`config.mk`:
```
export PLATFORM = ihp-sg13g2
export DESIGN_NAME = axil_reg_bank
export DESIGN_NICKNAME = d
export VERILOG_FILES = /design/src/rtl/axil_reg_bank.sv
export SDC_FILE = /design/constraint.sdc
export NUM_CORES = 1
export LEC_CHECK = 0
export CAP_MARGIN = 5
export CORE_UTILIZATION = 55
export CTS_CLUSTER_DIAMETER = 60
export DETAILED_ROUTE_END_ITERATION = 6
export DONT_BUFFER_PORTS = 1
export GPL_TIMING_DRIVEN = 0
export PLACE_DENSITY = 0.78
export SLEW_MARGIN = 20
export SYNTH_ARGS = -nofsm -noshare
export SYNTH_HDL_FRONTEND = slang
export SYNTH_SLANG_ARGS = --single-unit
```
`constraint.sdc`:
```
create_clock -name ACLK -period 13.4 [get_ports ACLK]
set_input_delay 2.01 -clock ACLK [delete_from_list [all_inputs] [get_ports ACLK]]
set_output_delay 2.01 -clock ACLK [all_outputs]
set_load 0.03 [all_outputs]
```
`src/rtl/axil_reg_bank.sv`:
```
// AXI4-Lite slave register bank: NUM_REGS x DATA_WIDTH registers, byte strobes, DECERR decode.
// Define AXIL_REG_BANK_ALIGN_CHECK_EN to answer misaligned in-range accesses with SLVERR.
module axil_reg_bank #(
    parameter int                    ADDR_WIDTH  = 12,
    parameter int                    DATA_WIDTH  = 32,
    parameter int                    NUM_REGS    = 16,
    parameter logic [DATA_WIDTH-1:0] RESET_VALUE = '0
) (
    input  logic                           ACLK,
    input  logic                           ARESET,
    input  logic                           AWVALID,
    output logic                           AWREADY,
    input  logic [ADDR_WIDTH-1:0]          AWADDR,
    input  logic                           WVALID,
    output logic                           WREADY,
    input  logic [DATA_WIDTH-1:0]          WDATA,
    input  logic [DATA_WIDTH/8-1:0]        WSTRB,
    output logic                           BVALID,
    input  logic                           BREADY,
    output logic [1:0]                     BRESP,
    input  logic                           ARVALID,
    output logic                           ARREADY,
    input  logic [ADDR_WIDTH-1:0]          ARADDR,
    output logic                           RVALID,
    input  logic                           RREADY,
    output logic [DATA_WIDTH-1:0]          RDATA,
    output logic [1:0]                     RRESP,
    output logic [NUM_REGS*DATA_WIDTH-1:0] reg_q,
    output logic [NUM_REGS-1:0]            reg_wr_pulse
);

    localparam int BYTES    = DATA_WIDTH / 8;
    localparam int ADDR_LSB = $clog2(BYTES);
    localparam int IDX_W    = (NUM_REGS > 1) ? $clog2(NUM_REGS) : 1;
    localparam logic [ADDR_WIDTH:0] SPAN = (ADDR_WIDTH+1)'(NUM_REGS * BYTES);

    localparam logic [1:0] RESP_OKAY   = 2'b00;
    localparam logic [1:0] RESP_SLVERR = 2'b10;
    localparam logic [1:0] RESP_DECERR = 2'b11;

    typedef enum logic [1:0] {IDLE, HAVE_AW, HAVE_W, RESP} wstate_t;

    function automatic logic [1:0] decode_resp(input logic [ADDR_WIDTH-1:0] a);
        if ({1'b0, a} >= SPAN) return RESP_DECERR;
`ifdef AXIL_REG_BANK_ALIGN_CHECK_EN
        if (a[ADDR_LSB-1:0] != '0) return RESP_SLVERR;
`endif
        return RESP_OKAY;
    endfunction

    logic                                 live;
    wstate_t                              wstate, wstate_nxt;
    logic                                 aw_fire, w_fire, wr_commit, wr_en;
    logic [ADDR_WIDTH-1:0]                aw_addr_q, wr_addr;
    logic [DATA_WIDTH-1:0]                w_data_q, wr_data;
    logic [BYTES-1:0]                     w_strb_q, wr_strb;
    logic [1:0]                           wr_resp, rd_resp;
    logic [IDX_W-1:0]                     wr_idx, rd_idx;
    logic [NUM_REGS-1:0]                  wr_hit;
    logic [NUM_REGS-1:0][DATA_WIDTH-1:0]  regs;

    assign reg_q  = regs;
    assign BVALID = (wstate == RESP);

    // Write channel handshakes and next state
    always_comb begin
        wstate_nxt = wstate;
        wr_commit  = 1'b0;
        AWREADY    = live && (wstate == IDLE || wstate == HAVE_W);
        WREADY     = live && (wstate == IDLE || wstate == HAVE_AW);
        aw_fire    = AWVALID && AWREADY;
        w_fire     = WVALID && WREADY;
        case (wstate)
            IDLE: begin
                if (aw_fire && w_fire) begin
                    wstate_nxt = RESP;
                    wr_commit  = 1'b1;
                end else if (aw_fire) begin
                    wstate_nxt = HAVE_AW;
                end else if (w_fire) begin
                    wstate_nxt = HAVE_W;
                end
            end
            HAVE_AW: if (w_fire) begin
                wstate_nxt = RESP;
                wr_commit  = 1'b1;
            end
            HAVE_W: if (aw_fire) begin
                wstate_nxt = RESP;
                wr_commit  = 1'b1;
            end
            RESP:    if (BREADY) wstate_nxt = IDLE;
            default: wstate_nxt = IDLE;
        endcase
    end

    // Commit uses whichever half arrives on the committing edge, the other from capture
    always_comb begin
        wr_addr = (wstate == HAVE_AW) ? aw_addr_q : AWADDR;
        wr_data = (wstate == HAVE_W)  ? w_data_q  : WDATA;
        wr_strb = (wstate == HAVE_W)  ? w_strb_q  : WSTRB;
        wr_resp = decode_resp(wr_addr);
        wr_idx  = wr_addr[ADDR_LSB +: IDX_W];
        wr_en   = wr_commit && (wr_resp == RESP_OKAY) && (|wr_strb);
        wr_hit  = '0;
        for (int i = 0; i < NUM_REGS; i++)
            wr_hit[i] = wr_en && (wr_idx == IDX_W'(i));
    end

    always_ff @(posedge ACLK or posedge ARESET) begin
        if (ARESET) begin
            live         <= 1'b0;
            wstate       <= IDLE;
            aw_addr_q    <= '0;
            w_data_q     <= '0;
            w_strb_q     <= '0;
            BRESP        <= RESP_OKAY;
            reg_wr_pulse <= '0;
        end else begin
            live         <= 1'b1;
            wstate       <= wstate_nxt;
            reg_wr_pulse <= wr_hit;
            if (aw_fire) aw_addr_q <= AWADDR;
            if (w_fire) begin
                w_data_q <= WDATA;
                w_strb_q <= WSTRB;
            end
            if (wr_commit) BRESP <= wr_resp;
        end
    end

    always_ff @(posedge ACLK or posedge ARESET) begin
        if (ARESET) begin
            for (int i = 0; i < NUM_REGS; i++) regs[i] <= RESET_VALUE;
        end else begin
            for (int i = 0; i < NUM_REGS; i++)
                if (wr_hit[i])
                    for (int b = 0; b < BYTES; b++)
                        if (wr_strb[b]) regs[i][b*8 +: 8] <= wr_data[b*8 +: 8];
        end
    end

    // Read path; RDATA samples pre-edge register state, so a same-edge write returns old data
    always_comb begin
        ARREADY = live && !RVALID;
        rd_resp = decode_resp(ARADDR);
        rd_idx  = ARADDR[ADDR_LSB +: IDX_W];
    end

    always_ff @(posedge ACLK or posedge ARESET) begin
        if (ARESET) begin
            RVALID <= 1'b0;
            RDATA  <= '0;
            RRESP  <= RESP_OKAY;
        end else if (ARVALID && ARREADY) begin
            RVALID <= 1'b1;
            RRESP  <= rd_resp;
            RDATA  <= (rd_resp == RESP_OKAY) ? regs[rd_idx] : '0;
        end else if (RREADY) begin
            RVALID <= 1'b0;
        end
    end

endmodule

```
### Word level (Yosys, flattened, before mapping)

Index checks and enable logic that the tools add are counted.

* register bits after elaboration: 616
* latch bits: 0
* bits in writable memories: 0
* ROM bits: 0
* input port bits: 67
* memories: 0

* $add $sub $neg: 0
* multipliers: 0
* div/mod/pow operators: 0
* $lt $le $gt $ge: 3
* equality and inequality tests: 22
* shift operators: 0
* muxes and demuxes: 25
* bitwise gates (word level): 0
* reduce and logical (&&, ||, !) cells: 99

Operators by type and width (count)
* $bmux 32 s4: 1
* $reduce_and 2->1: 64
* $mux 32: 3
* $eq 4x4->1 const B: 8
* $logic_and 1x1->1: 25
* $ge 12x7->1 const B: 2
* $mux 2: 10
* $eq 4x3->1 const B: 4
* $mux 12: 1
* $eq 4x2->1 const B: 2
* $pmux 2 s4: 1
* $mux 1: 7
* $logic_not 2->1: 3
* $lt 4x5->1 const B: 1
* $eq 2x2->1 const B: 2
* $eq 4x1->1 const B: 1
* $logic_not 4->1: 1
* $mux 4: 1
* $ne 2x2->1 const B: 2
* $ne 4x3->1 const B: 1
* $reduce_and 4->1: 1
* $reduce_or 4->1: 1
* $pmux 1 s3: 1
* $eq 2x1->1 const B: 1
* other kinds (4): 5

### Logic depth before layout (Yosys ltp)

Gate-level depths: netlist (run 1).

* depth after elaboration: 11
* gate-level depth with buffers: 12
* gate-level depth less buffers: 5

### Least setup slack after synthesis (run 1)

OpenSTA, ideal clock, no wires.

* kind: input -> register
* from: input port ARADDR[3]
* to: register RDATA[10]
* setup time: 0.126 ns
* arrival time: 3.064 ns
* data required time: 13.274 ns
* setup slack: 10.210 ns
* stages on the path: 7
* cells stage by stage: buf_1 -> buf_2 -> buf_2 -> mux4_1 -> mux4_1 -> inv_1 -> o21ai_1

* longest elaborated chain between the ends: 5
* elaborated cells on any way between the ends: 7

RTL lines
* from (decl): line 23 `input logic [ADDR_WIDTH-1:0] ARADDR,`
* $ge 12x7->1: line 44 `if ({1'b0, a} >= SPAN) return RESP_DECERR;`
* $mux 1: line 44
* $mux 2: line 48 `return RESP_OKAY;`
* $logic_not 2->1: line 158 `RDATA <= (rd_resp == RESP_OKAY) ? regs[rd_idx] : '0;`
* $mux 32 (*): line 158
* to (signal assigned): line 158
* to (decl): line 26 `output logic [DATA_WIDTH-1:0] RDATA,`

Mark *: on every way between the ends. The rest lies on a longest branch, timed or not. The select of a mux whose other input is x is not followed.
A chain may end at the register's enable or synchronous reset.

### Worst setup path in the final report (run 1)

* from: input port ARADDR[3]
* to: register RDATA[8]

Same word-level chain as after synthesis.

==> results of run 1 <==
worst paths after layout:
kind / to / slack, ns / cells after the start
worst min-delay path: w_data_q[20] / 0.32 / 1
max in group asynchronous: reg_q[341] / 10.06 / 7
worst max register to register: reg_q[334] / 11.06 / 11
worst min register to register: w_data_q[20] / 0.32 / 1
worst max-delay path: RDATA[8] / 9.47 / 9
min in group asynchronous: reg_q[487] / 2.52 / 4
layout make-up:
cell class / count / area, µm²
timing repair buffer: 211 / 1530
clock inverter: 10 / 72.6
fill: 3849 / 33900
sequential: 612 / 30000
clock buffer: 118 / 5330
multi-input combinational: 970 / 18900
buffer: 236 / 2500
inverter: 34 / 185
tie: 1 / 7.26
stage by stage:
step / util, % / setup slack, ns / instance area, µm² / TNS [ns]
2_1_floorplan: - / 0.916 / 51600 / 0
3_3_place_gp: 55.8 / -2.42 / 51600 / -1288.24
3_5_place_dp: 57.5 / 9.02 / 53100 / 0
4_1_cts: 63.3 / 9.44 / 58500 / 0
5_1_grt: 63.3 / 9.38 / 58500 / 0
6_report: 63.3 / 9.47 / 58500 / 0
critical path, cell delays in order:
cell	delay [ns]
buf_1	0.09
buf_2	0.16
buf_1	0.46
buf_2	0.29
buf_1	0.45
mux4_1	0.36
mux4_1	0.20
inv_1	0.04
o21ai_1	0.05
state kept, by name, indices dropped and copies added (netlist names):
register and cells:
RDATA 32, wstate 2, BRESP 1, live 1, aw_addr_q 10, w_data_q 32
reg_wr_pulse 16, RVALID 1, RRESP 1, w_strb_q 4, reg_q 512
per-layer routing:
layer / routed length [µm] / vias up
Metal1: - / 8106
Metal2: 70400 / 9451
Metal3: 64000 / 703
Metal4: 6540 / 25
Metal5: 228 / -
power by group:
group,internal [µW],switching (µW),total [µW]
sequential,2620,83.3,2700
combinational,251,321,572
clock,1270,593,1870
total,4140,997,5140
cells in the final DEF (no fill, tap or decap), drive strengths merged:
master  instances
o21ai          38
or2             1
nand2b          5
mux2          598
inv            44
dfrbpq        612
nor4            4
nor3            2
and4            3
nand3          22
nand2          46
or4             2
and2            5
buf           565
nand3b          2
tiehi           1
nor2b          23
a21o            1
nor2            7
a21oi           2
mux4          160
a221oi          1
nand4          47
or3             1
cells by family after synthesis:
family,after synthesis
AOI/OAI and AO/OA,42
buffers and inverters,270
DFF,612
muxes,758
other,1
and+or+nand+nor,170
==> out/qor.yml, run 1 <==
pwr_density_cell_nw_per_um2: 87.9
vias_per_cell: 8.34
first_iter_violations: 1707
grt_pass1_wl_mm: 192
drt-total-wl_mm: 141
cts_tree: "built"
cts_hold_buf: 0
synth-compound-area-share_pct: 0.767
ys_ff_latch: 612
rsz0062_at_grt: "no"
yosys-top-cells-area: "dfrbpq_1, mux2_1, mux4_1"
drv_cap: 0
fin_skew_ns: 0.0111
cts.repair.resized: 0
drv_fanout: 1
top_usage_layer: "Metal2"
syn_area_um2: 51600
dieHeight_um: 341
postCtsSetupRepairBufs: 0
setup_viol: 0
cts-root-buf: "buf_16"
hp-start: "w_data_q[20]"
path_class: "primary input to flop"
vias: 18285
io_buffers: 0
syn2layout_area_growth_pct: 13.4
synth.distinct_cells: 30
ys.flop_type: "dfrbpq_1"
grt_max_degree: 17
die_w_um: 341
slew_viol_final: 0
finalNetCount: 2232
dieArea_um2: 116000
wire_per_inst_um: 64.4
drc: 0
arrival_ns: 4.14
htreeDepth: 4
insertion_delay_ns: 0.35
synthTopCellsByCount: "dfrbpq_1, mux2_1, mux4_1, buf_1, buf_4"
r2r_start: "wstate[0]"
core-area_um2: 92500
power.leakage_uw: 2.64
grt_pass1_vias: 18319
worstPathMaxFanout: 8
synth_comb_area_leader: "multiplexers"
grt_use_metal2_pct: 37.1
total_power_uw: 5140
path_clk_slew_ns: 0.02
hold_ws_ns: 0.317
critPathLaunchType: "primary input"
taps: 0
drtAntennaViolNets: 0
antenna_found_initial: 0
seq_area_frac_synth_pct: 58.1
use_metal4_pct: 1.00
synth.avg_cell_area_um2: 27.8
hold_class: "flop to flop"
rows: 80
min_period_ns: 3.93
dp_hpwl_mm: 109
cts.sinks: 612
muxShareOfSynthArea_pct: 32.8
start_util_pct: 55.8
gr-total-overflow: 0
synth_top_area_share_pct: 58.1
metal3_usage_pct: 24.9
cp.required_ns: 13.61
yosysWarnings: 1
status: "finished with violations"
drive_above_1_share_pct: 11.2
irDropWorstVdd_mv: 2.09
worstMarginPinSlew_ns: 0.612
cts_buffers: 99
diodes: 0
fin_cells: 2192
grt_use_total_pct: 15.5
place_congestion: 0.589
cp-end-kind: "flop"
hold_viol: 0
dr.pass1.iters: 5
synth_xor_area_share_pct: 0
fmax_mhz: 255
syn-num-nets: 1920
yosysMostFrequentCell: "dfrbpq_1"
maxSlewHeadroom_pct: 75.6
io_pins: 636
violations: "fanout limit"
placedCellCount: 2064
syn_inst: 1853
startpoint: "ARADDR[3]"
synth_area_leader_cell: "dfrbpq_1"
clockBufferDepth: 3
fin_crit_sh_pct: 29.3
synth_simple_gate_area_share_pct: 3.07
(Power assumes the default switching activity.)
==> inputs of run 2 (changes only) <==
- clock period: 13.4 -> 4.01 ns (I/O delays scaled with it)
==> out/qor.yml, run 2 (synthesis results as in run 1) <==
critPathMaxStageDelay_ns: 0.47
wire_per_inst_um: 64.9
p_switching_uw: 3380
seqPwrFrac_pct: 51.9
fin_crit_sh_pct: 63.3
htreeDepth: 4
vias_per_cell: 8.30
crit_top_cell: "buf_1"
insertion_delay_ns: 0.35
finalNetCount: 2237
io_pins: 636
critPathLaunchType: "primary input"
cts.repair.resized: 0
min_period_ns: 2.54
switching_share_pct: 19.4
cts.sinks: 612
cts_buffers: 102
grt_max_degree: 17
drc: 0
utilization_pct: 63.6
slew_viol_final: 0
path_class: "primary input to flop"
combPwrFrac_pct: 11.1
gr-total-overflow: 0
cts_tree: "built"
cp.required_ns: 4.22
clockBufferDepth: 3
antenna_found_initial: 0
status: "finished with violations"
irDropWorstVdd_mv: 4.30
rows: 80
drt-total-wl_mm: 143
worst_slack_ns: 1.47
drtAntennaViolNets: 0
maxSlewHeadroom_pct: 76.4
final_common_cell: "dfrbpq_1"
fill_cells: 3847
path_clk_slew_ns: 0.02
grt_use_total_pct: 15.6
tns_ns: 0
setup_viol: 0
ff_latch_area_um2: 30000
dr.pass1.iters: 4
preCtsSetupSlack_ns: 1.00
core-area_um2: 92500
diodes: 0
grt_pass1_vias: 18378
drv_cap: 0
arrival_ns: 2.75
first_iter_violations: 1525
cts_hold_buf: 0
fmax_mhz: 394
p_int_uw: 14000
hold_viol: 0
start_util_pct: 55.8
crit_family: "buffers and inverters"
dieHeight_um: 341
crit_slowest_cell: "buf_1"
syn2layout_area_growth_pct: 13.9
vias: 18268
power.leakage_uw: 2.63
io_buffers: 0
largest_register_ffs: 512
worstPathCellList: "buf_1 > buf_2 > buf_1 > buf_2 > buf_1 > mux4_1 > mux4_1 > inv_1 > o21ai_1"
cp-end-kind: "flop"
worstMarginPinSlew_ns: 0.592
dp_hpwl_mm: 110
violations: "fanout limit"
critical_path_buf_inv_count: 6
grt_pass1_wl_mm: 193
multi_input_area_um2: 18900
dieArea_um2: 116000
worstPathMaxFanout: 8
place_congestion: 0.592
hold_class: "flop to flop"
layout_common_cells: "dfrbpq_1, mux2_1, buf_1"
postCtsSetupRepairBufs: 0
rsz0062_at_grt: "no"
clkPwrFrac_pct: 37.0
taps: 0
fin_skew_ns: 0.0126
drive_above_1_share_pct: 11.4
pwr_density_cell_nw_per_um2: 296
die_w_um: 341
drv_fanout: 1
cts-root-buf: "buf_16"
run 2: per-layer routing:
layer | vias to the layer above | routed length [µm] | share of wire, % | global-route usage, %
Metal5 | - | 124 | 0.087 | 0
Metal4 | 10 | 6270 | 4.4 | 1.08
Metal3 | 652 | 64900 | 45 | 25.1
Metal2 | 9476 | 71600 | 50 | 37.3
Metal1 | 8130 | - | - | -
run 2: stage by stage:
step	power (µW)	instances	hold slack (ns)	instance area, µm²
final	17400	2201	0.319	58800
after global routing	17800	2201	0.262	58800
after CTS	17400	2201	0.272	58800
after detailed placement	11000	2066	0.310	53200
after global placement	10800	1853	0.309	51600
after floorplan	10400	1853	0.297	51600
run 2: layout make-up:
type / count / area share, %
Sequential cell: 612 / 51.0
Multi-Input combinational cell: 970 / 32.2
Clock buffer: 124 / 9.46
Buffer: 236 / 4.26
Timing Repair Buffer: 213 / 2.63
Inverter: 34 / 0.324
Clock inverter: 11 / 0.114
Tie cell: 1 / 0.0123
run 2: final timing paths:
check                             start         endpoint  slack, ns  cells after the start
min reg2reg                w_data_q[22]     w_data_q[22]       0.32                      1
max reg2reg                   wstate[0]       reg_q[270]       1.56                     11
min                        w_data_q[22]     w_data_q[22]       0.32                      1
min in group asynchronous        ARESET       reg_q[337]       0.75                      3
max in group asynchronous        ARESET  reg_wr_pulse[0]       2.39                      6
max                           ARADDR[3]         RDATA[9]       1.47                      9
run 2: power by group through the flow:
stage	Clock, µW	Sequential (µW)	Combinational [µW]
after global placement	0	9160	1660
after detailed placement	0	9090	1900
after floorplan	0	9060	1300
after global routing	6650	9050	2060
final	6450	9030	1930
after CTS	6420	9030	1910
